This run uses the ASAP7 PDK with modified .lib files. The gates' delay, capacitance and power values were changed, so the results differ from those of the original ASAP7. The other PDK files (.lef, .gds, wire RC) are unchanged.

`config.mk`:
```
export PLATFORM = asap7
export DESIGN_NAME = dso_acq
export DESIGN_NICKNAME = d
export VERILOG_FILES = /design/src/rtl/dso_acq.sv
export SDC_FILE = /design/constraint.sdc
export NUM_CORES = 1
export LEC_CHECK = 0
export BUFFER_PORTS_ARGS = -buffer_cell BUFx2_ASAP7_75t_R
export CAP_MARGIN = 10
export CORE_ASPECT_RATIO = 1.2
export CORE_MARGIN = 1.5
export CORE_UTILIZATION = 30
export CORNER = TC
export CTS_BUF_LIST = BUFx8_ASAP7_75t_R
export CTS_CLUSTER_DIAMETER = 25
export DETAILED_ROUTE_END_ITERATION = 10
export HOLD_SLACK_MARGIN = 2.0
export SETUP_SLACK_MARGIN = 30.0
export SYNTH_ARGS = -nofsm -noshare
export SYNTH_HDL_FRONTEND = slang
export SYNTH_SLANG_ARGS = --single-unit
export TC_NLDM_LIB_FILES = /design/modified/asap7sc7p5t_AO_RVT_TT_nldm_211120.lib /design/modified/asap7sc7p5t_INVBUF_RVT_TT_nldm_220122.lib /design/modified/asap7sc7p5t_OA_RVT_TT_nldm_211120.lib /design/modified/asap7sc7p5t_SIMPLE_RVT_TT_nldm_211120.lib /design/modified/asap7sc7p5t_SEQ_RVT_TT_nldm_220123.lib
export TNS_END_PERCENT = 30
```
`constraint.sdc`:
```
# times in ps, capacitances in fF
create_clock -name clk -period 588 [get_ports clk]
set_input_delay 29.4 -clock clk [delete_from_list [all_inputs] [get_ports clk]]
set_output_delay 29.4 -clock clk [all_outputs]
set_load 2 [all_outputs]
```
`src/rtl/dso_acq.sv`:
```
`default_nettype none
// ============================================================================
//  Module   : dso_acq
//  Purpose  : DSO acquisition engine. Decimates NCH channels of DW-bit samples
//             (plain or peak-detect min/max), writes them to a circular SRAM
//             buffer with programmable pre/post-trigger lengths, and reports
//             the trigger address and completion to the register block.
//  Ports    : clk, rst          - clock, synchronous active-high reset
//             i_run             - level, 1 = acquire, 0 = stop/abort
//             i_mode            - 0 = normal sample, 1 = peak detect
//             i_deci            - one output per i_deci+1 clocks
//             i_pretrig         - writes before the trigger is armed
//             i_posttrig        - writes from the trigger onward
//             i_din             - live samples, channel k at [k*DW +: DW]
//             i_trig            - trigger pulse
//             o_wr_en/addr/data - one-cycle SRAM write (always accepted)
//             o_trig_addr       - address of the first post-trigger sample
//             o_armed, o_done   - state flags
//             o_state           - FSM state code
//  Revision : 1.0 - initial release
// ============================================================================
module dso_acq #(
  parameter int DW   = 8,
  parameter int NCH  = 2,
  parameter int AW   = 18,
  parameter int DECW = 16
) (
  input  logic              clk,
  input  logic              rst,
  input  logic              i_run,
  input  logic              i_mode,
  input  logic [DECW-1:0]   i_deci,
  input  logic [AW-1:0]     i_pretrig,
  input  logic [AW-1:0]     i_posttrig,
  input  logic [NCH*DW-1:0] i_din,
  input  logic              i_trig,
  output logic              o_wr_en,
  output logic [AW-1:0]     o_wr_addr,
  output logic [NCH*DW-1:0] o_wr_data,
  output logic [AW-1:0]     o_trig_addr,
  output logic              o_armed,
  output logic              o_done,
  output logic [2:0]        o_state
);

  localparam logic [DECW-1:0] c_ONE_D = {{(DECW-1){1'b0}}, 1'b1};
  localparam logic [AW-1:0]   c_ONE_A = {{(AW-1){1'b0}}, 1'b1};
  localparam logic [AW-1:0]   c_ZERO_A = '0;

  typedef enum logic [2:0] {
    S_IDLE  = 3'd0,
    S_PRE   = 3'd1,
    S_ARMED = 3'd2,
    S_POST  = 3'd3,
    S_DONE  = 3'd4
  } state_t;

  state_t            r_state;
  state_t            w_next;

  // Configuration captured when leaving IDLE
  logic              r_mode;
  logic [DECW-1:0]   r_deci;
  logic [AW-1:0]     r_pretrig;
  logic [AW-1:0]     r_posttrig;

  logic [DECW-1:0]   r_dcnt;
  logic [AW-1:0]     r_wcnt;
  logic [AW-1:0]     w_wcnt_next;
  logic [AW-1:0]     r_ptr;
  logic              r_par;      // window parity: 0 = write min, 1 = write max
  logic              r_first;    // next clock starts a new peak window
  logic [NCH*DW-1:0] r_min;
  logic [NCH*DW-1:0] r_max;
  logic [NCH*DW-1:0] w_min;
  logic [NCH*DW-1:0] w_max;
  logic [NCH*DW-1:0] w_wdata;

  logic              r_wr_en;
  logic [AW-1:0]     r_wr_addr;
  logic [NCH*DW-1:0] r_wr_data;
  logic [AW-1:0]     r_trig_addr;

  logic              w_active;
  logic              w_dwrap;
  logic              w_strobe;
  logic              w_issue;
  logic              w_trig_latch;

  assign w_active = (r_state == S_PRE) || (r_state == S_ARMED) || (r_state == S_POST);
  assign w_dwrap  = (r_dcnt == r_deci);
  // A strobe coinciding with run=0 is dropped along with its write
  assign w_strobe = w_active && w_dwrap && i_run;

  // Running min/max per channel, including the current sample
  generate
    for (genvar k = 0; k < NCH; k++) begin : g_ch
      logic [DW-1:0] w_d;
      assign w_d = i_din[k*DW +: DW];
      assign w_min[k*DW +: DW] = (r_first || (w_d < r_min[k*DW +: DW])) ? w_d : r_min[k*DW +: DW];
      assign w_max[k*DW +: DW] = (r_first || (w_d > r_max[k*DW +: DW])) ? w_d : r_max[k*DW +: DW];
    end
  endgenerate

  assign w_wdata = !r_mode ? i_din : (r_par ? w_max : w_min);

  // Next-state and write-issue decode
  always_comb begin
    w_next       = r_state;
    w_issue      = 1'b0;
    w_trig_latch = 1'b0;
    w_wcnt_next  = r_wcnt;
    case (r_state)
      S_IDLE: begin
        w_wcnt_next = '0;
        if (i_run) w_next = (i_pretrig == c_ZERO_A) ? S_ARMED : S_PRE;
      end
      S_PRE: begin
        if (w_strobe) begin
          w_issue = 1'b1;
          if (r_wcnt == r_pretrig - c_ONE_A) begin
            w_next      = S_ARMED;
            w_wcnt_next = '0;
          end else begin
            w_wcnt_next = r_wcnt + c_ONE_A;
          end
        end
      end
      S_ARMED: begin
        if (i_trig) begin
          // The next write (this clock or later) lands at the current pointer
          w_trig_latch = 1'b1;
          if (r_posttrig == c_ZERO_A) begin
            w_next = S_DONE;
          end else begin
            w_issue = w_strobe;
            if (w_strobe && (r_posttrig == c_ONE_A)) begin
              w_next = S_DONE;
            end else begin
              w_next      = S_POST;
              w_wcnt_next = w_strobe ? c_ONE_A : c_ZERO_A;
            end
          end
        end else begin
          w_issue = w_strobe;
        end
      end
      S_POST: begin
        if (w_strobe) begin
          w_issue = 1'b1;
          if (r_wcnt == r_posttrig - c_ONE_A) w_next = S_DONE;
          else                                w_wcnt_next = r_wcnt + c_ONE_A;
        end
      end
      S_DONE:  ;
      default: w_next = S_IDLE;
    endcase
    if (!i_run) begin
      w_next       = S_IDLE;
      w_issue      = 1'b0;
      w_trig_latch = 1'b0;
    end
  end

  always_ff @(posedge clk) begin
    if (rst) begin
      r_state <= S_IDLE;
    end else begin
      r_state <= w_next;
    end
  end

  always_ff @(posedge clk) begin
    if (rst) begin
      r_mode      <= 1'b0;
      r_deci      <= '0;
      r_pretrig   <= '0;
      r_posttrig  <= '0;
      r_dcnt      <= '0;
      r_wcnt      <= '0;
      r_ptr       <= '0;
      r_par       <= 1'b0;
      r_first     <= 1'b1;
      r_min       <= '0;
      r_max       <= '0;
      r_wr_en     <= 1'b0;
      r_wr_addr   <= '0;
      r_wr_data   <= '0;
      r_trig_addr <= '0;
    end else begin
      r_wcnt  <= w_wcnt_next;
      r_wr_en <= w_issue;
      if (r_state == S_IDLE) begin
        r_dcnt  <= '0;
        r_ptr   <= '0;
        r_par   <= 1'b0;
        r_first <= 1'b1;
        if (i_run) begin
          r_mode     <= i_mode;
          r_deci     <= i_deci;
          r_pretrig  <= i_pretrig;
          r_posttrig <= i_posttrig;
        end
      end else if (w_active) begin
        r_dcnt  <= w_dwrap ? '0 : r_dcnt + c_ONE_D;
        r_min   <= w_min;
        r_max   <= w_max;
        r_first <= w_dwrap;
        if (w_dwrap) r_par <= ~r_par;
      end
      if (w_issue) begin
        r_wr_addr <= r_ptr;
        r_wr_data <= w_wdata;
        r_ptr     <= r_ptr + c_ONE_A;
      end
      if (w_trig_latch) r_trig_addr <= r_ptr;
    end
  end

  assign o_wr_en     = r_wr_en;
  assign o_wr_addr   = r_wr_addr;
  assign o_wr_data   = r_wr_data;
  assign o_trig_addr = r_trig_addr;
  assign o_armed     = (r_state == S_ARMED);
  assign o_done      = (r_state == S_DONE);
  assign o_state     = r_state;

endmodule
`default_nettype wire

```
`asap7_excerpts/config.mk`:
```
# From asap7/config.mk (excerpt)
# The design's config.mk overrides what is set with ?=.
export DONT_USE_CELLS          = *x1p*_ASAP7* *xp*_ASAP7*
export DONT_USE_CELLS          += SDF* ICG*
export IO_PLACER_H             ?= M4
export IO_PLACER_V             ?= M5
export PLACE_DENSITY ?= 0.60
export MIN_ROUTING_LAYER       ?= M2
export MIN_CLK_ROUTING_LAYER   ?= M4
export MAX_ROUTING_LAYER       ?= M7
```
`asap7_excerpts/tech.lef`:
```
# From asap7/lef/asap7_tech_1x_201209.lef (excerpt)
LAYER M2
  TYPE ROUTING ;
  DIRECTION HORIZONTAL ;
  WIDTH 0.018 ;
  PITCH 0.045 0.036 ;
END M2
LAYER M3
  TYPE ROUTING ;
  DIRECTION VERTICAL ;
  PITCH 0.036 ;
  WIDTH 0.018 ;
END M3
LAYER M4
  TYPE ROUTING ;
  DIRECTION HORIZONTAL ;
  PITCH 0.048 ;
  WIDTH 0.024 ;
END M4
LAYER M5
  TYPE ROUTING ;
  DIRECTION VERTICAL ;
  PITCH 0.048 ;
  WIDTH 0.024 ;
END M5
LAYER M6
  TYPE ROUTING ;
  DIRECTION HORIZONTAL ;
  PITCH 0.064 ;
  WIDTH 0.032 ;
END M6
LAYER M7
  TYPE ROUTING ;
  DIRECTION VERTICAL ;
  PITCH 0.064 ;
  WIDTH 0.032 ;
  TYPE ROUTING ;
  DIRECTION VERTICAL ;
END M7
# From asap7/lef/asap7sc7p5t_28_R_1x_220121a.lef (excerpt)
SITE asap7sc7p5t
  CLASS CORE ;
  SIZE 0.054 BY 0.270 ;
END asap7sc7p5t
```
`asap7_excerpts/setRC.tcl`:
```
# From asap7/setRC.tcl (excerpt)
# Resistance in kohm and capacitance in fF, per um of wire. Final timing uses extracted values instead.
set_layer_rc -layer M2 -resistance 4.62311E-02 -capacitance 1.84542E-01
set_layer_rc -layer M3 -resistance 3.63251E-02 -capacitance 1.53955E-01
set_layer_rc -layer M4 -resistance 2.03083E-02 -capacitance 1.89434E-01
set_layer_rc -layer M5 -resistance 1.93005E-02 -capacitance 1.71593E-01
set_layer_rc -layer M6 -resistance 1.18619E-02 -capacitance 1.76146E-01
set_layer_rc -layer M7 -resistance 1.25311E-02 -capacitance 1.47030E-01
set_wire_rc -signal -resistance 3.23151E-02 -capacitance 1.73323E-01
set_wire_rc -clock -resistance 5.13971E-02 -capacitance 1.44549E-01
```
`asap7_excerpts/modified/cells.lib`:
```
/* modified .lib: these are not the original PDK's values */
/* Excerpt of the modified library that the flow read. It holds, for a selection of cell families,
   the type with the most total area after synthesis (run 1). It also covers part of the worst setup
   path after synthesis (run 1). Some of that path's arcs have their delay table, with only the
   index points near the path's slews and loads. Where several tables fit an arc's edges, the
   slowest sets its delay; tables that set no delay on this path are left out. Further tables are
   examples, with their first few index points only. All files have the units and conditions of the
   first. Other cells, attributes and tables are omitted. */
/* /design/modified/asap7sc7p5t_AO_RVT_TT_nldm_211120.lib (modified) */
library (asap7sc7p5t_AO_RVT_TT_nldm_211120) {
  delay_model : table_lookup;
  capacitive_load_unit (1,ff);
  leakage_power_unit : "1pW";
  time_unit : "1ps";
  voltage_unit : "1V";
  nom_voltage : 0.7;
  lu_table_template (delay_template_7x7_x1) {
    variable_1 : input_net_transition;
    variable_2 : total_output_net_capacitance;
  }
  cell (AO21x1_ASAP7_75t_R) {
    area : 0.08748;
    leakage_power () {
      value : 128.613;
    }
    pin (Y) {
      direction : output;
      function : "(A1 * A2) + (B)";
    }
    pin (A1) {
      direction : input;
      capacitance : 0.411459;
    }
    pin (A2) {
      direction : input;
      capacitance : 0.421815;
    }
    pin (B) {
      direction : input;
      capacitance : 0.422345;
    }
  }
  cell (AO221x1_ASAP7_75t_R) {
    area : 0.1458;
    pin (Y) {
      direction : output;
      function : "(A1 * A2) + (B1 * B2) + (C)";
      timing () {
        related_pin : "B1";
        timing_sense : positive_unate;
        timing_type : combinational;
        when : "(A1 * !A2 * B2 * !C)";
        cell_fall (delay_template_7x7_x1) {
          index_1 ("5, 10, 20, 40");
          index_2 ("0.72, 1.44");
          values ( \
            "26.0789, 29.5641", \
            "27.2947, 30.7688", \
            "29.8793, 33.3495", \
            "35.4964, 39.0205" \
          );
        }
      }
    }
    pin (A1) {
      direction : input;
      capacitance : 0.349213;
    }
    pin (A2) {
      direction : input;
      capacitance : 0.323828;
    }
    pin (B1) {
      direction : input;
      capacitance : 0.383199;
    }
    pin (B2) {
      direction : input;
      capacitance : 0.358866;
    }
    pin (C) {
      direction : input;
      capacitance : 0.356427;
    }
  }
}
/* /design/modified/asap7sc7p5t_INVBUF_RVT_TT_nldm_220122.lib (modified) */
library (asap7sc7p5t_INVBUF_RVT_TT_nldm_211120) {
  lu_table_template (delay_template_7x7_x1) {
    variable_1 : input_net_transition;
    variable_2 : total_output_net_capacitance;
  }
  power_lut_template (power_template_7x7_x1) {
    variable_1 : input_transition_time;
    variable_2 : total_output_net_capacitance;
  }
  cell (BUFx2_ASAP7_75t_R) {
    area : 0.0729;
    leakage_power () {
      value : 70.9415;
    }
    pin (Y) {
      direction : output;
      function : "A";
      timing () {
        related_pin : "A";
        timing_sense : positive_unate;
        timing_type : combinational;
        cell_fall (delay_template_7x7_x1) {
          index_1 ("5, 10, 20, 40");
          index_2 ("1.44, 2.88, 5.76");
          values ( \
            "19.9465, 23.2391, 28.9229", \
            "21.7666, 25.0827, 30.7671", \
            "25.741, 28.9646, 34.5767", \
            "32.693, 36.0953, 41.8022" \
          );
        }
      }
      internal_power () {
        related_pin : "A";
        rise_power (power_template_7x7_x1) {
          index_1 ("5, 10");
          index_2 ("1.44, 2.88, 5.76");
          values ( \
            "0.269379, 0.282261, 0.293894", \
            "0.263729, 0.275542, 0.288715" \
          );
        }
      }
    }
    pin (A) {
      direction : input;
      capacitance : 0.443452;
    }
  }
  cell (INVx1_ASAP7_75t_R) {
    area : 0.04374;
    leakage_power () {
      value : 37.8575;
    }
    pin (Y) {
      direction : output;
      function : "!A";
      timing () {
        related_pin : "A";
        timing_sense : negative_unate;
        timing_type : combinational;
        cell_rise (delay_template_7x7_x1) {
          index_1 ("5, 10");
          index_2 ("0.72, 1.44");
          values ( \
            "9.87722, 14.073", \
            "12.4401, 16.6107" \
          );
        }
      }
    }
    pin (A) {
      direction : input;
      capacitance : 0.42775;
    }
  }
}
/* /design/modified/asap7sc7p5t_OA_RVT_TT_nldm_211120.lib (modified) */
library (asap7sc7p5t_OA_RVT_TT_nldm_211120) {
  lu_table_template (delay_template_7x7_x1) {
    variable_1 : input_net_transition;
    variable_2 : total_output_net_capacitance;
  }
  power_lut_template (power_template_7x7_x1) {
    variable_1 : input_transition_time;
    variable_2 : total_output_net_capacitance;
  }
  cell (OA211x2_ASAP7_75t_R) {
    area : 0.11664;
    leakage_power () {
      value : 122.003;
    }
    pin (Y) {
      direction : output;
      function : "(A1 * B * C) + (A2 * B * C)";
      timing () {
        related_pin : "A1";
        timing_sense : positive_unate;
        timing_type : combinational;
        cell_rise (delay_template_7x7_x1) {
          index_1 ("5, 10");
          index_2 ("1.44, 2.88");
          values ( \
            "25.2677, 29.289", \
            "26.6211, 30.6473" \
          );
        }
      }
      internal_power () {
        related_pin : "C";
        when : "(!A1 * A2 * B)";
        rise_power (power_template_7x7_x1) {
          index_1 ("5, 10");
          index_2 ("1.44, 2.88");
          values ( \
            "0.229888, 0.237439", \
            "0.22748, 0.235202" \
          );
        }
      }
    }
    pin (A1) {
      direction : input;
      capacitance : 0.449045;
    }
    pin (A2) {
      direction : input;
      capacitance : 0.475555;
    }
    pin (B) {
      direction : input;
      capacitance : 0.362307;
    }
    pin (C) {
      direction : input;
      capacitance : 0.372098;
    }
  }
}
/* /design/modified/asap7sc7p5t_SIMPLE_RVT_TT_nldm_211120.lib (modified) */
library (asap7sc7p5t_SIMPLE_RVT_TT_nldm_211120) {
  lu_table_template (delay_template_7x7_x1) {
    variable_1 : input_net_transition;
    variable_2 : total_output_net_capacitance;
  }
  cell (AND3x1_ASAP7_75t_R) {
    area : 0.08748;
    leakage_power () {
      value : 72.5472;
    }
    pin (Y) {
      direction : output;
      function : "(A * B * C)";
    }
    pin (A) {
      direction : input;
      capacitance : 0.483599;
    }
    pin (B) {
      direction : input;
      capacitance : 0.453472;
    }
    pin (C) {
      direction : input;
      capacitance : 0.452878;
    }
  }
  cell (AND5x1_ASAP7_75t_R) {
    area : 0.11664;
    pin (Y) {
      direction : output;
      function : "(A * B * C * D * E)";
      timing () {
        related_pin : "D";
        timing_sense : positive_unate;
        timing_type : combinational;
        cell_rise (delay_template_7x7_x1) {
          index_1 ("20, 40");
          index_2 ("5.76, 11.52");
          values ( \
            "80.0642, 109.962", \
            "83.9724, 113.866" \
          );
        }
      }
    }
    pin (A) {
      direction : input;
      capacitance : 0.422672;
    }
    pin (B) {
      direction : input;
      capacitance : 0.383483;
    }
    pin (C) {
      direction : input;
      capacitance : 0.382722;
    }
    pin (D) {
      direction : input;
      capacitance : 0.383902;
    }
    pin (E) {
      direction : input;
      capacitance : 0.41412;
    }
  }
  cell (MAJx2_ASAP7_75t_R) {
    area : 0.13122;
    leakage_power () {
      value : 173.044;
    }
    pin (Y) {
      direction : output;
      function : "(A * B) + (A * C) + (B * C)";
      timing () {
        related_pin : "A";
        timing_sense : positive_unate;
        timing_type : combinational;
        cell_rise (delay_template_7x7_x1) {
          index_1 ("5, 10");
          index_2 ("1.44, 2.88");
          values ( \
            "30.7472, 36.2032", \
            "32.8402, 38.2853" \
          );
        }
      }
    }
    pin (A) {
      direction : input;
      capacitance : 0.561761;
    }
    pin (B) {
      direction : input;
      capacitance : 1.06005;
    }
    pin (C) {
      direction : input;
      capacitance : 0.901469;
    }
  }
  cell (NAND2x1_ASAP7_75t_R) {
    area : 0.08748;
    leakage_power () {
      value : 72.076;
    }
    pin (Y) {
      direction : output;
      function : "(!A) + (!B)";
      timing () {
        related_pin : "A";
        timing_sense : negative_unate;
        timing_type : combinational;
        cell_rise (delay_template_7x7_x1) {
          index_1 ("5, 10");
          index_2 ("0.72, 1.44, 2.88");
          values ( \
            "11.6224, 14.9423, 21.4175", \
            "13.5436, 16.9725, 23.4261" \
          );
        }
      }
    }
    pin (A) {
      direction : input;
      capacitance : 0.960478;
    }
    pin (B) {
      direction : input;
      capacitance : 0.960621;
    }
  }
  cell (NOR2x1_ASAP7_75t_R) {
    area : 0.08748;
    leakage_power () {
      value : 83.7041;
    }
    pin (Y) {
      direction : output;
      function : "(!A * !B)";
      timing () {
        related_pin : "A";
        timing_sense : negative_unate;
        timing_type : combinational;
        cell_rise (delay_template_7x7_x1) {
          index_1 ("5, 10, 20");
          index_2 ("0.72, 1.44");
          values ( \
            "13.5794, 17.6844", \
            "15.7793, 19.9168", \
            "19.2723, 23.8761" \
          );
        }
      }
    }
    pin (A) {
      direction : input;
      capacitance : 0.781061;
    }
    pin (B) {
      direction : input;
      capacitance : 0.7934;
    }
  }
  cell (OR3x1_ASAP7_75t_R) {
    area : 0.08748;
    leakage_power () {
      value : 60.2598;
    }
    pin (Y) {
      direction : output;
      function : "(A) + (B) + (C)";
    }
    pin (A) {
      direction : input;
      capacitance : 0.632915;
    }
    pin (B) {
      direction : input;
      capacitance : 0.591776;
    }
    pin (C) {
      direction : input;
      capacitance : 0.592082;
    }
  }
  cell (OR5x1_ASAP7_75t_R) {
    area : 0.11664;
    pin (Y) {
      direction : output;
      function : "(A) + (B) + (C) + (D) + (E)";
      timing () {
        related_pin : "A";
        timing_sense : positive_unate;
        timing_type : combinational;
        cell_fall (delay_template_7x7_x1) {
          index_1 ("10, 20");
          index_2 ("0.72, 1.44");
          values ( \
            "47.37, 53.0862", \
            "49.9794, 55.7038" \
          );
        }
      }
    }
    pin (A) {
      direction : input;
      capacitance : 0.552827;
    }
    pin (B) {
      direction : input;
      capacitance : 0.502544;
    }
    pin (C) {
      direction : input;
      capacitance : 0.500766;
    }
    pin (D) {
      direction : input;
      capacitance : 0.501441;
    }
    pin (E) {
      direction : input;
      capacitance : 0.54136;
    }
  }
  cell (XNOR2x2_ASAP7_75t_R) {
    area : 0.16038;
    leakage_power () {
      value : 130.095;
    }
    pin (Y) {
      direction : output;
      function : "(A * B) + (!A * !B)";
      timing () {
        related_pin : "B";
        timing_sense : negative_unate;
        timing_type : combinational;
        when : "!A";
        cell_fall (delay_template_7x7_x1) {
          index_1 ("10, 20, 40");
          index_2 ("1.44, 2.88, 5.76");
          values ( \
            "43.0919, 47.4727, 54.668", \
            "46.2682, 50.6784, 57.8643", \
            "51.0158, 55.4202, 62.6002" \
          );
        }
      }
    }
    pin (A) {
      direction : input;
      capacitance : 0.836483;
    }
    pin (B) {
      direction : input;
      capacitance : 0.808699;
    }
  }
}
/* /design/modified/asap7sc7p5t_SEQ_RVT_TT_nldm_220123.lib (modified) */
library (asap7sc7p5t_SEQ_RVT_TT_nldm_220123) {
  lu_table_template (delay_template_7x7) {
    variable_1 : input_net_transition;
    variable_2 : total_output_net_capacitance;
  }
  power_lut_template (passive_power_template_7x1) {
    variable_1 : input_transition_time;
  }
  cell (DFFHQNx1_ASAP7_75t_R) {
    area : 0.2916;
    leakage_power () {
      value : 174.6;
    }
    pin (QN) {
      direction : output;
      function : "IQN";
      timing () {
        related_pin : "CLK";
        timing_sense : non_unate;
        timing_type : rising_edge;
        cell_rise (delay_template_7x7) {
          index_1 ("5, 10, 20");
          index_2 ("1.44, 2.88, 5.76");
          values ( \
            "62.6278, 72.2308, 88.333", \
            "64.7225, 74.3276, 90.4277", \
            "68.6668, 78.2708, 94.3721" \
          );
        }
      }
    }
    pin (CLK) {
      direction : input;
      capacitance : 0.422515;
      internal_power () {
        when : "(!D * !QN)";
        fall_power (passive_power_template_7x1) {
          index_1 ("5, 10, 20");
          values ( \
            "0.52793, 0.524773, 0.519346" \
          );
        }
      }
    }
    pin (D) {
      direction : input;
      capacitance : 0.497352;
    }
    ff (IQN,IQNN) {
      clocked_on : "CLK";
      next_state : "!D";
    }
  }
}
```
The following results are with the modified .lib, not the original.
After elaboration in Yosys (flattened, before gate mapping)
Cells that the tools add are included.

Multiply operators: 0. $add $sub $neg: 5. Reduce and logical (&&, ||, !) cells: 22. Bitwise operators: 4. Magnitude comparators: 4. Div/mod/pow operators: 0. Shifts and indexed selects: 0. Multiplexer cells: 35. Equality and inequality tests: 16.

Operator list (number): two-way mux 18 bit (9); case mux 18 bit (4 select lines) (1); two-way mux 16 bit (3); adder 18 x 1 -> 18 bit (second input constant) (2); == test 18 bit (2); logical NOT 18 bit (2); subtractor 18 x 1 -> 18 bit (second input constant) (2); two-way mux 8 bit (4); two-way mux 3 bit (7); == test 18 x 1 -> 1 bit (second input constant) (1); adder 16 x 1 -> 16 bit (second input constant) (1); == test 16 bit (1); > comparator 8 bit (2); less-than comparator 8 bit (2); case mux 3 bit (5 select lines) (1); != test 2 bit (second input constant) (6); two-way mux 1 bit (8); AND reduction 7 bit (1); == test 3 x 2 -> 1 bit (second input constant) (2); logical OR 1 bit (6); AND reduction 2 bit (3); AND reduction 6 bit (1); OR reduction 2 bit (3); != test 2 x 1 -> 1 bit (second input constant) (2); other kinds (9) (14).

Memory bits (read-only): 0. RAM bits: 0. Input bits: 73. Latch bits: 0. Memories kept: 0. Flip-flop bits (word level): 195.

Longest topological paths before layout
Gate-level depths: netlist (run 1).

Word-level depth: 10. Gate-level depth with buffers: 12. Gate-level depth less buffers: 8.

Worst setup path before layout (run 1)
No wires, ideal clock.

Kind: flip-flop to flip-flop. Start: register r_pretrig[1]. End: register r_wcnt[1]. Stages on the path, launching flop included: 12. Data required time: 581.5 ps. Path slack: 54.2 ps. Data arrival time: 527.3 ps. Cell sequence: DFFHQNx1 -> AND5x1 -> BUFx2 -> AND5x1 -> XNOR2x2 -> OR5x1 -> OR5x1 -> AND2x2 -> BUFx2 -> AO221x1 -> AO22x1 -> BUFx2.

Cells in the longest elaborated chain, start to end: 5.

Ends and longest elaborated chain: start, declared (RTL line 64) `logic [AW-1:0] r_pretrig;`; start signal, assigned (RTL line 201) `r_pretrig <= i_pretrig;`; subtractor 18 x 1 -> 18 bit (RTL line 121) `if (r_wcnt == r_pretrig - c_ONE_A) begin`; == test 18 bit (RTL line 121); two-way mux 18 bit (RTL line 121); two-way mux 18 bit (RTL line 119) `if (w_strobe) begin`; case mux 18 bit (4 select lines) (RTL line 113) `case (r_state)`; end signal, assigned (RTL line 191) `r_wcnt <= w_wcnt_next;`; end, declared (RTL line 68) `logic [AW-1:0] r_wcnt;`.

No other way between the ends. The select of a mux whose other input is x is not followed. A chain may end at the register's enable or synchronous reset.

Worst setup path after layout (run 1)
Start: register r_wcnt[3]. End: register r_wcnt[17].

Cells in the longest elaborated chain, start to end: 4. Elaborated cells on any way between the ends: 10. Those cells by class: add/sub: 1; eq/ne: 3; mux: 5; reduce/logical: 1.

Ends and longest elaborated chain (RTL line): adder 18 x 1 -> 18 bit or == test 18 bit (tied branches) (125, 152, 121); two-way mux 18 bit, on equally long branches (151, 121); two-way mux 18 bit, on equally long branches (149, 119); case mux 18 bit (4 select lines) (113).

Several ways; a longest one is shown, not always the timed one. The select of a mux whose other input is x is not followed.

Cells and area after synthesis (run 1), for the excerpt's cell types
Instances and area: DFFHQNx1 (number 195, total area 56.862 sq um); BUFx2 (number 237, total area 17.277 sq um); OA211x2 (number 126, total area 14.697 sq um); NAND2x1 (number 139, total area 12.160 sq um); XNOR2x2 (number 40, total area 6.415 sq um); OR3x1 (number 71, total area 6.211 sq um); INVx1 (number 135, total area 5.905 sq um); AO21x1 (number 65, total area 5.686 sq um); AND3x1 (number 58, total area 5.074 sq um); NOR2x1 (number 36, total area 3.149 sq um); AO221x1 (number 18, total area 2.624 sq um); AND5x1 (number 20, total area 2.333 sq um); OR5x1 (number 12, total area 1.400 sq um); MAJx2 (number 3, total area 0.394 sq um); other types (24) (number 327, total area 39.672 sq um); all cells (number 1482, total area 179.859 sq um).

Slew, load and delay along the worst setup path after synthesis (run 1)
No wires, ideal clock.

Kind: flip-flop to flip-flop. Clock arrival at the launching flip-flop: 0.0 ps.

Arc by arc: DFFHQNx1 (arc CLK to QN, transitions rise to rise, slew at the input 0.0 ps, load capacitance 3.49 fF, cell delay 73.5 ps, arrival at the output 73.5 ps); AND5x1 (arc B to Y, transitions rise to rise, slew at the input 51.0 ps, load capacitance 1.21 fF, cell delay 61.4 ps, arrival at the output 134.9 ps); BUFx2 (arc A to Y, transitions rise to rise, slew at the input 27.2 ps, load capacitance 5.33 fF, cell delay 35.3 ps, arrival at the output 170.2 ps); AND5x1 (arc D to Y, transitions rise to rise, slew at the input 29.5 ps, load capacitance 0.81 fF, cell delay 56.2 ps, arrival at the output 226.4 ps); XNOR2x2 (arc B to Y, transitions rise to fall, slew at the input 22.8 ps, load capacitance 0.55 fF, cell delay 44.2 ps, arrival at the output 270.6 ps); OR5x1 (arc A to Y, transitions fall to fall, slew at the input 10.9 ps, load capacitance 1.15 fF, cell delay 51.0 ps, arrival at the output 321.6 ps); OR5x1 (arc E to Y, transitions fall to fall, slew at the input 24.5 ps, load capacitance 1.39 fF, cell delay 67.2 ps, arrival at the output 388.9 ps); AND2x2 (arc B to Y, transitions fall to fall, slew at the input 27.1 ps, load capacitance 1.66 fF, cell delay 34.5 ps, arrival at the output 423.4 ps); BUFx2 (arc A to Y, transitions fall to fall, slew at the input 13.9 ps, load capacitance 3.60 fF, cell delay 28.0 ps, arrival at the output 451.4 ps); AO221x1 (arc B1 to Y, transitions fall to fall, slew at the input 18.1 ps, load capacitance 1.05 fF, cell delay 31.0 ps, arrival at the output 482.4 ps); AO22x1 (arc A1 to Y, transitions fall to fall, slew at the input 14.0 ps, load capacitance 0.44 fF, cell delay 25.6 ps, arrival at the output 508.0 ps); BUFx2 (arc A to Y, transitions fall to fall, slew at the input 9.3 ps, load capacitance 0.49 fF, cell delay 19.3 ps, arrival at the output 527.3 ps).

Data arrival time: 527.3 ps. Data required time: 581.5 ps. Path slack: 54.2 ps.

The following results are with the modified .lib, not the original.
==> results.toml, run 1 <==
[global_routing]
grt_max_degree = 52
grt_first_pass_wirelength_mm = 6.334
grt-ovfl-total = 0
grt_use_total_pct = 6.516
grt_pass1_vias = 11990

[worst_hold_path]
hp-class = "in2reg"

[routing]
wl_m2_mm = 1.686
wl_m4_um = 266
vias = 13190
drt_iter0_markers = 271
drc = 0
highest_layer = "M5"
route.m3.wl_mm = 2.093
first_pass_iters = 4
drt_wl_total_mm = 4.141
antenna_left = 0
wl_per_cell_um = 2.368
viasPerCell = 7.542

[cts]
cts_setup_buffers = 0
cts_buffers = 17
cts.sinks = 195
clk_latency_ps = 74
cts_root_buffer = "BUFx8"
h-tree-depth = 4
cts_tree = "built"
path_clk_slew_ps = 22
clock_path_buffers = 2

[power_and_ir_drop]
p_leak_nw = 123.4
p_per_area_nw_per_um2 = 5771
peakVddDrop_mv = 1.665

[final_layout]
final_area_sq_um = 194.8
fin_nets = 1613
final_util_pct = 33.02
antenna_cells = 0
area_growth_pct = 8.333
filler_cell_count = 2697
layout-drive-gt1-share_pct = 40.95

[yosys]
synth-async-reset-ratio_pct = 0
yosys_register_bits = 195
ys_seq_area_share_pct = 31.61
ys_top_cells_by_count = "BUFx2, DFFHQNx1, NAND2x1"
syn_inst = 1482
ys_warn_count = 1
yosys-top-cells-area = "DFFHQNx1, BUFx2, OA211x2, NAND2x1, XNOR2x2"
ys_types = 38
syn_area_sq_um = 179.9
synth_flop_cell = "DFFHQNx1"
synth_top_area_cell = "DFFHQNx1"
synth_top_cell_area_share_pct = 31.61
avgSynthCellArea_sq_um = 0.1214
synth.most_common_cell = "BUFx2"
synth_fp_nets = 1555

[floorplanning]
dieArea_sq_um = 756.0
die_x_um = 25.35
start_util_pct = 30.48
fp-row-count = 98
ios = 131
design.core.area_sq_um = 590.1
die_y_um = 29.82

[setup_path]
start_kind = "register"
path_max_fanout = 6
crit_type = "reg2reg"
crit_required_ps = 646
crit_slowest_cell = "DFFHQNx1"
max_stage_delay_ps = 89
path_cells = "OR4x1, OR4x1, OR5x1, OR4x1, OR2x2, NOR2x1, AND4x1, AO32x1"
cp.arrival_ps = 597
cp-end-kind = "register"
cp_num_buf_inv = 0
crit_family = "simple AND/OR/NAND/NOR gates"
cpMostUsedCell = "OR4x1"

[sta]
period_minus_slack_ps = 539.2
rsz0062_at_grt = "false"
relSlewSlack_pct = 37.44
tns_ps = 0
max_freq_mhz = 1855
hold_ws_ps = 12.33
worst_slew_pin_slew_ps = 200.2
setup_viol = 0
fin_crit_sh_pct = 91.69
drv_slew = 0
fin_ws_ps = 48.84
skew_ps = 6.059
hold_viol_final = 0

[run_status]
status = "finished, final reports clean"

[placement]
dp_hpwl_mm = 3.067
place.gp.congestion = 0.5499
placed_area_sq_um = 180.0
port-buffer-count = 130
dp_slack_ps = 48.13

[job]
cap_violations = 0
[cell families (layout without fill, tap and decap cells)]
logic type	count (synthesis)	in the layout	share of synthesized area (%)
AOI/OAI and AO/OA	381	381	25.13
xor gates and xnor gates	71	71	6.331
adders and majority gates	3	3	0.2189
buffers and inverters	374	445	12.99
DFF	195	195	31.61
and+or+nand+nor	458	458	23.72
[layout by cell type (no fill, tap or decap), types with 32 or more instances in the layout]
cell and count:
NOR2x1 36, AND3x1 58, AOI21x1 32, BUFx2 252, INVx1 135, OA21x2 48
XNOR2x2 40, AND2x2 34, AO21x1 65, DFFHQNx1 195, NAND2x1 139, OR3x1 71
OA211x2 126
[area by class of cell]
cell class | count | area, sq um | share of cell area [%]
multi-input combinational | 913 | 99.81 | 51.23
sequential | 195 | 56.86 | 29.18
timing repair buffer | 278 | 20.76 | 10.66
inverter | 135 | 5.949 | 3.053
tap | 196 | 5.715 | 2.933
clock buffer | 17 | 2.974 | 1.526
clock inverter | 15 | 2.770 | 1.422
[repair_timing]
item	4_1_cts	5_1_grt
resized for setup	0	1
hold endpoints to repair	74	1
hold buffers	121	1
setup endpoints to repair	0	14
[per-stage QoR]
stage,cells,power [mW]
floorplan,1482,0.8048
global placement,1595,0.8073
detailed placement,1595,0.8093
CTS,1748,1.127
global route,1749,1.158
finish,1749,1.124
[sequential cells by signal (all words and copies together) (netlist names)]
name / count
r_min: 16
r_ptr: 18
o_wr_en: 1
r_mode: 1
r_posttrig: 18
r_wcnt: 18
o_wr_data: 16
r_max: 16
r_dcnt: 16
o_trig_addr: 18
r_first: 1
r_pretrig: 18
r_par: 1
o_state: 3
r_deci: 16
o_wr_addr: 18
[path summary, 6_finish.rpt]
| path | start | endpoint | slack (ps) | cells after the start |
|---|---|---|---|---|
| setup / recovery | r_wcnt[3] | r_wcnt[17] | 49 | 8 |
| hold / removal | i_din[2] | r_min[2] | 12 | 3 |
| setup reg to reg | r_wcnt[3] | r_wcnt[17] | 49 | 8 |
| hold reg to reg | o_wr_data[10] | o_wr_data[10] | 64 | 1 |
[worst register-to-register path, stage delays in order, from the launching register on]
cell and delay, ps:
DFFHQNx1 89, OR4x1 77, OR4x1 76, OR5x1 85
OR4x1 70, OR2x2 44, NOR2x1 18, AND4x1 42
AO32x1 24
[layer usage]
| metal | track usage [%] | vias to the layer above |
|---|---|---|
| M7 | 0 | - |
| M1 | - | 5174 |
| M5 | 1.558 | 0 |
| M3 | 13.69 | 610 |
| M2 | 14.47 | 7317 |
| M4 | 1.844 | 90 |
| M6 | 0 | 0 |
[where the power goes]
group	internal [mW]	switching (mW)
registers	0.406	0.0348
clock network	0.168	0.141
logic	0.225	0.150
total	0.799	0.326
No activity file was read; power rests on OpenSTA's default activity.
==> run 2, diff against run 1 <==
--- a/config.mk
+++ b/config.mk
@@ -8,7 +8,6 @@
 export BUFFER_PORTS_ARGS = -buffer_cell BUFx2_ASAP7_75t_R
 export CAP_MARGIN = 10
 export CORE_ASPECT_RATIO = 1.2
-export CORE_MARGIN = 1.5
 export CORE_UTILIZATION = 30
 export CORNER = TC
 export CTS_BUF_LIST = BUFx8_ASAP7_75t_R
The following results are with the modified .lib, not the original.
==> run 2 against run 1 <==
Critical path depth down 1. Fmax fell by 1.7%. Total power rose by 0.22%. Clock skew shrank 0.37 ps. First-iteration DRC count is 17% higher. Final cell count grew 0.11%. Clock power is essentially flat. Die area fell by 7.2%. Sequential power hardly changed. Global-route usage rose by 0.51 points. Worst hold slack worse by 2.2 ps. Highest routed layer unchanged.
==> results.toml, run 2 (synthesized netlist as in run 1, its figures left out) <==
[setup_path]
start_kind = "register"
cpMostUsedCell = "OR4x1"
r2r-start = "r_dcnt[10]"
cp.arrival_ps = 615
crit_family = "simple AND/OR/NAND/NOR gates"
worst-r2r-setup-slack_ps = 40
path_cells = "XOR2x2, OR4x1, OR4x1, OR4x1, OR2x2, OR5x1, AND4x1"
crit_required_ps = 654
cp_num_buf_inv = 0
path_max_fanout = 31
crit-reg2reg-capture = "o_wr_data[15]"
rr_worst_depth = 7
max_stage_delay_ps = 92
crit_type = "reg2reg"
crit_slowest_cell = "OR2x2"
cp-end-kind = "register"

[worst_hold_path]
min_path_cells = 3
hold_end = "r_pretrig[16]"
hp-class = "in2reg"
hold_start = "i_pretrig[16]"

[sta]
rsz0062_at_grt = "true"
worst_slew_pin_slew_ps = 229.2
hold_viol_final = 0
relSlewSlack_pct = 28.37
drv_slew = 0
setup_viol = 0
max_freq_mhz = 1824
tns_ps = 0
period_minus_slack_ps = 548.3
fin_ws_ps = 39.65
skew_ps = 5.690
fin_crit_sh_pct = 93.26

[final_layout]
layout-drive-gt1-share_pct = 40.89
final_util_pct = 32.83
layout_common_cells = "BUFx2, DFFHQNx1, NAND2x1"
final_area_sq_um = 195.7
area_growth_pct = 8.804
mostFrequentLayoutCell = "BUFx2"
fin_nets = 1613
antenna_cells = 0

[floorplanning]
fp-row-count = 99
ios = 131
start_util_pct = 30.17
design.core.area_sq_um = 596.1
dieArea_sq_um = 701.8
die_y_um = 28.82
die_x_um = 24.35

[global_routing]
grt_pass1_vias = 11930
grt_first_pass_wirelength_mm = 6.253
grt-ovfl-total = 0
grt_use_total_pct = 7.029
grt_max_degree = 91

[power_and_ir_drop]
fin_total_pwr_mw = 1.127
combPwrFrac_pct = 33.6
p_switching_mw = 0.3260
p_leak_nw = 123.6
internal_power_mw = 0.8009
clockPowerShare_pct = 27.5
p_per_area_nw_per_um2 = 5759
switching_share_pct = 28.92
peakVddDrop_mv = 1.834
seqPwrFrac_pct = 38.9

[cts]
cts_setup_buffers = 0
clk_latency_ps = 74
path_clk_slew_ps = 22
cts_tree = "built"
cts_buffers = 17
cts.sinks = 195
clock_path_buffers = 2
cts_root_buffer = "BUFx8"
h-tree-depth = 4

[placement]
placed_area_sq_um = 180.3
port-buffer-count = 130
dp_hpwl_mm = 2.990
place.gp.congestion = 0.5580
dp_slack_ps = 46.47

[routing]
vias = 13010
drc = 0
wl_per_cell_um = 2.323
drt_iter0_markers = 317
first_pass_iters = 4
antenna_left = 0
viasPerCell = 7.429
drt_wl_total_mm = 4.067

[run_status]
status = "finished, final reports clean"

[job]
cap_violations = 0
==> run 2: worst max path at each step <==
stage | cells after the start | slack, ps | end | startpoint
after floorplan | 11 | 54 | r_wcnt[1] | r_pretrig[1]
after global placement | 8 | 50 | r_wcnt[17] | r_wcnt[3]
after detailed placement | 8 | 46 | r_wcnt[0] | r_pretrig[1]
after CTS | 8 | 37 | r_wcnt[0] | r_pretrig[1]
after global routing | 7 | 29 | o_wr_data[15] | r_dcnt[10]
final | 7 | 40 | o_wr_data[15] | r_dcnt[10]
==> run 2: power by group through the flow <==
stage	clock, mW	combinational (mW)	sequential (mW)
2_1_floorplan	0	0.359	0.445
3_5_place_dp	0	0.358	0.453
3_3_place_gp	0	0.356	0.453
4_1_cts	0.314	0.377	0.439
6_report	0.309	0.379	0.439
5_1_grt	0.327	0.395	0.441
==> run 2: through the flow <==
stage	hold slack, ps	instances
global route	3.318	1751
floorplan	61.68	1482
finish	10.15	1751
global placement	63.30	1598
CTS	2.078	1751
detailed placement	63.49	1598
==> run 2: final cells by class <==
| class | instances | area [sq um] |
|---|---|---|
| multi-input cells | 913 | 99.81 |
| repair buffers | 278 | 20.89 |
| well taps | 198 | 5.774 |
| clock inverters | 15 | 3.426 |
| fillers | 2755 | 400.4 |
| clock buffers | 17 | 2.974 |
| flip-flops and latches | 195 | 56.86 |
| inverters | 135 | 5.949 |
==> run 2: per-layer routing <==
| metal | GRT usage [%] | wire length [um] | up-vias | part of all wire, % |
|---|---|---|---|---|
| M1 | - | - | 5174 | - |
| M2 | 15.59 | 1620 | 7163 | 40 |
| M3 | 14.63 | 2070 | 602 | 51 |
| M4 | 2.134 | 278 | 69 | 6.8 |
| M5 | 1.790 | 97 | 0 | 2.4 |
| M6 | 0 | 0 | 0 | 0 |
| M7 | 0 | 0 | - | 0 |
==> run 2: timing repair <==
item | 4_1_cts | 5_1_grt
endpoints found under the hold margin | 75 | 0
resized for setup | 0 | 1
setup endpoints to repair | 0 | 15
hold buffers | 121 | 0
==> run 2: worst min-delay path, cell delays in order <==
cell and delay [ps]:
BUFx2 16, BUFx2 23, OA211x2 31
==> run 3, diff against run 2 <==
==> constraint.sdc (replaced) <==
# times in ps, capacitances in fF
create_clock -name clk -period 580 [get_ports clk]
set_input_delay 29 -clock clk [delete_from_list [all_inputs] [get_ports clk]]
set_output_delay 29 -clock clk [all_outputs]
set_load 2 [all_outputs]
The following results are with the modified .lib, not the original.
==> run 3 against run 2 <==
Worst setup slack gained 0.65 ps. Combinational power grew 2%. Sequential cell count did not move. Die area unchanged. Wire length grew 0.42%. Non-clock buffer count rose by 9. First-iteration DRC count rose by 5.0%. Final cell count grew 0.51%. Utilization about the same. Global-route usage is 0.092 points higher. Worst hold slack better by 2.4 ps. Fmax increased by 1.6%. Critical endpoint is now r_wcnt[13]. Largest cell class unchanged. Largest power group unchanged.
==> results.toml, run 3 (synthesized netlist as in run 1, its figures left out) <==
[setup_path]
crit_type = "reg2reg"
cp_num_buf_inv = 0
cp-end-kind = "register"
r2r-start = "r_dcnt[10]"
cp.arrival_ps = 607
crit_family = "simple AND/OR/NAND/NOR gates"
cpMostUsedCell = "OR4x1"
rr_worst_depth = 8
max_stage_delay_ps = 88
worst-r2r-setup-slack_ps = 40
crit_required_ps = 647
start_kind = "register"
crit-reg2reg-capture = "r_wcnt[13]"
worstSetupPathDepth = 8
path_cells = "XOR2x2, OR4x1, OR4x1, OR4x1, OAI21x1, NOR2x1, OR2x2, AO32x1"
crit_slowest_cell = "DFFHQNx1"
path_max_fanout = 16

[power_and_ir_drop]
p_switching_mw = 0.3329
internal_power_mw = 0.8126
peakVddDrop_mv = 1.694
switching_share_pct = 29.06
p_leak_nw = 124.3
p_per_area_nw_per_um2 = 5851
clockPowerShare_pct = 27.6
seqPwrFrac_pct = 38.8
fin_total_pwr_mw = 1.146
combPwrFrac_pct = 33.6

[sta]
fin_ws_ps = 40.30
period_minus_slack_ps = 539.7
setup_viol = 0
tns_ps = 0
fin_crit_sh_pct = 93.05
hold_viol_final = 0
drv_slew = 0
rsz0062_at_grt = "true"
max_freq_mhz = 1853
relSlewSlack_pct = 41.12
worst_slew_pin_slew_ps = 188.4
skew_ps = 5.852

[final_layout]
filler_cell_count = 2733
area_growth_pct = 8.868
layout-drive-gt1-share_pct = 41.36
final_util_pct = 32.85
seqCellArea_sq_um = 56.86
antenna_cells = 0
layout_common_cells = "BUFx2, DFFHQNx1, NAND2x1"
final_cells = 1760
multi_input_area_sq_um = 99.81
mostFrequentLayoutCell = "BUFx2"
fin_nets = 1622

[cts]
cts_tree = "built"
path_clk_slew_ps = 22
cts.sinks = 195
cts_buffers = 17
h-tree-depth = 4
clk_latency_ps = 74
clock_path_buffers = 2
cts_root_buffer = "BUFx8"

[floorplanning]
die_y_um = 28.82
fp-row-count = 99
start_util_pct = 30.17
dieArea_sq_um = 701.8
design.core.area_sq_um = 596.1
ios = 131
die_x_um = 24.35

[global_routing]
grt_max_degree = 75
grt_first_pass_wirelength_mm = 6.316
grt-ovfl-total = 0
grt_use_total_pct = 7.121
grt_pass1_vias = 12050

[placement]
place.gp.congestion = 0.5571
dp_slack_ps = 42.04
dp_hpwl_mm = 3.002
port-buffer-count = 130
dp_cells = 1606

[routing]
wl_m4_um = 266
route.m3.wl_mm = 2.066
vias = 13000
wl_m2_mm = 1.644
viasPerCell = 7.386
drc = 0
drt_iter0_markers = 333
antenna_left = 0
drt_wl_total_mm = 4.084
wl_per_cell_um = 2.320
first_pass_iters = 4

[worst_hold_path]
hp-class = "in2reg"
hold_start = "i_din[2]"
min_path_cells = 3
hold_end = "r_min[2]"

[run_status]
status = "finished, final reports clean"

[job]
cap_violations = 0
[run 3: cell type report]
| type | instances | share of cell area (%) |
|---|---|---|
| clock buffers | 17 | 1.519 |
| clock inverters | 15 | 1.445 |
| inverters | 135 | 3.038 |
| multi-input cells | 913 | 50.98 |
| flip-flops and latches | 195 | 29.04 |
| well taps | 198 | 2.949 |
| repair buffers | 287 | 11.04 |
[run 3: worst max path at each step]
stage                 startpoint          to  slack [ps]
floorplan           r_pretrig[1]   r_wcnt[1]          46
global placement    r_pretrig[0]   r_wcnt[0]          46
detailed placement  r_pretrig[0]   r_wcnt[0]          42
CTS                 r_pretrig[0]   r_wcnt[0]          33
global route          r_dcnt[10]  r_wcnt[13]          28
finish                r_dcnt[10]  r_wcnt[13]          40
[run 3: through the flow]
| stage | cell area (sq um) | hold WS (ps) |
|---|---|---|
| floorplan | 179.9 | 61.68 |
| global placement | 180.9 | 62.93 |
| detailed placement | 180.9 | 63.12 |
| CTS | 195.6 | 4.345 |
| global route | 195.8 | 4.744 |
| finish | 195.8 | 12.58 |
[run 3: worst min-delay path, stage by stage]
cell     delay [ps]
BUFx2            16
BUFx2            26
OA211x2          32
[run 3: layer usage]
metal / global-route usage (%) / vias to the layer above / share of wire, %
M7: 0 / - / 0
M6: 0 / 0 / 0
M5: 1.893 / 0 / 2.6
M4: 2.167 / 79 / 6.5
M3: 14.88 / 553 / 51
M2: 15.65 / 7175 / 40
M1: - / 5192 / -
[run 3: what timing repair did]
action / 4_1_cts / 5_1_grt
setup endpoints to repair: 0 / 15
setup buffers: 0 / 0
resized for setup: 0 / 1
endpoints found under the hold margin: 76 / 0
hold buffers: 122 / 0
[run 3: power groups by stage]
stage                     combinational [mW]  clock, mW  sequential, mW
after floorplan                        0.364          0           0.452
after global placement                 0.362          0           0.460
after detailed placement               0.365          0           0.460
after CTS                              0.385      0.321           0.445
after global routing                   0.402      0.334           0.447
final                                  0.385      0.316           0.445
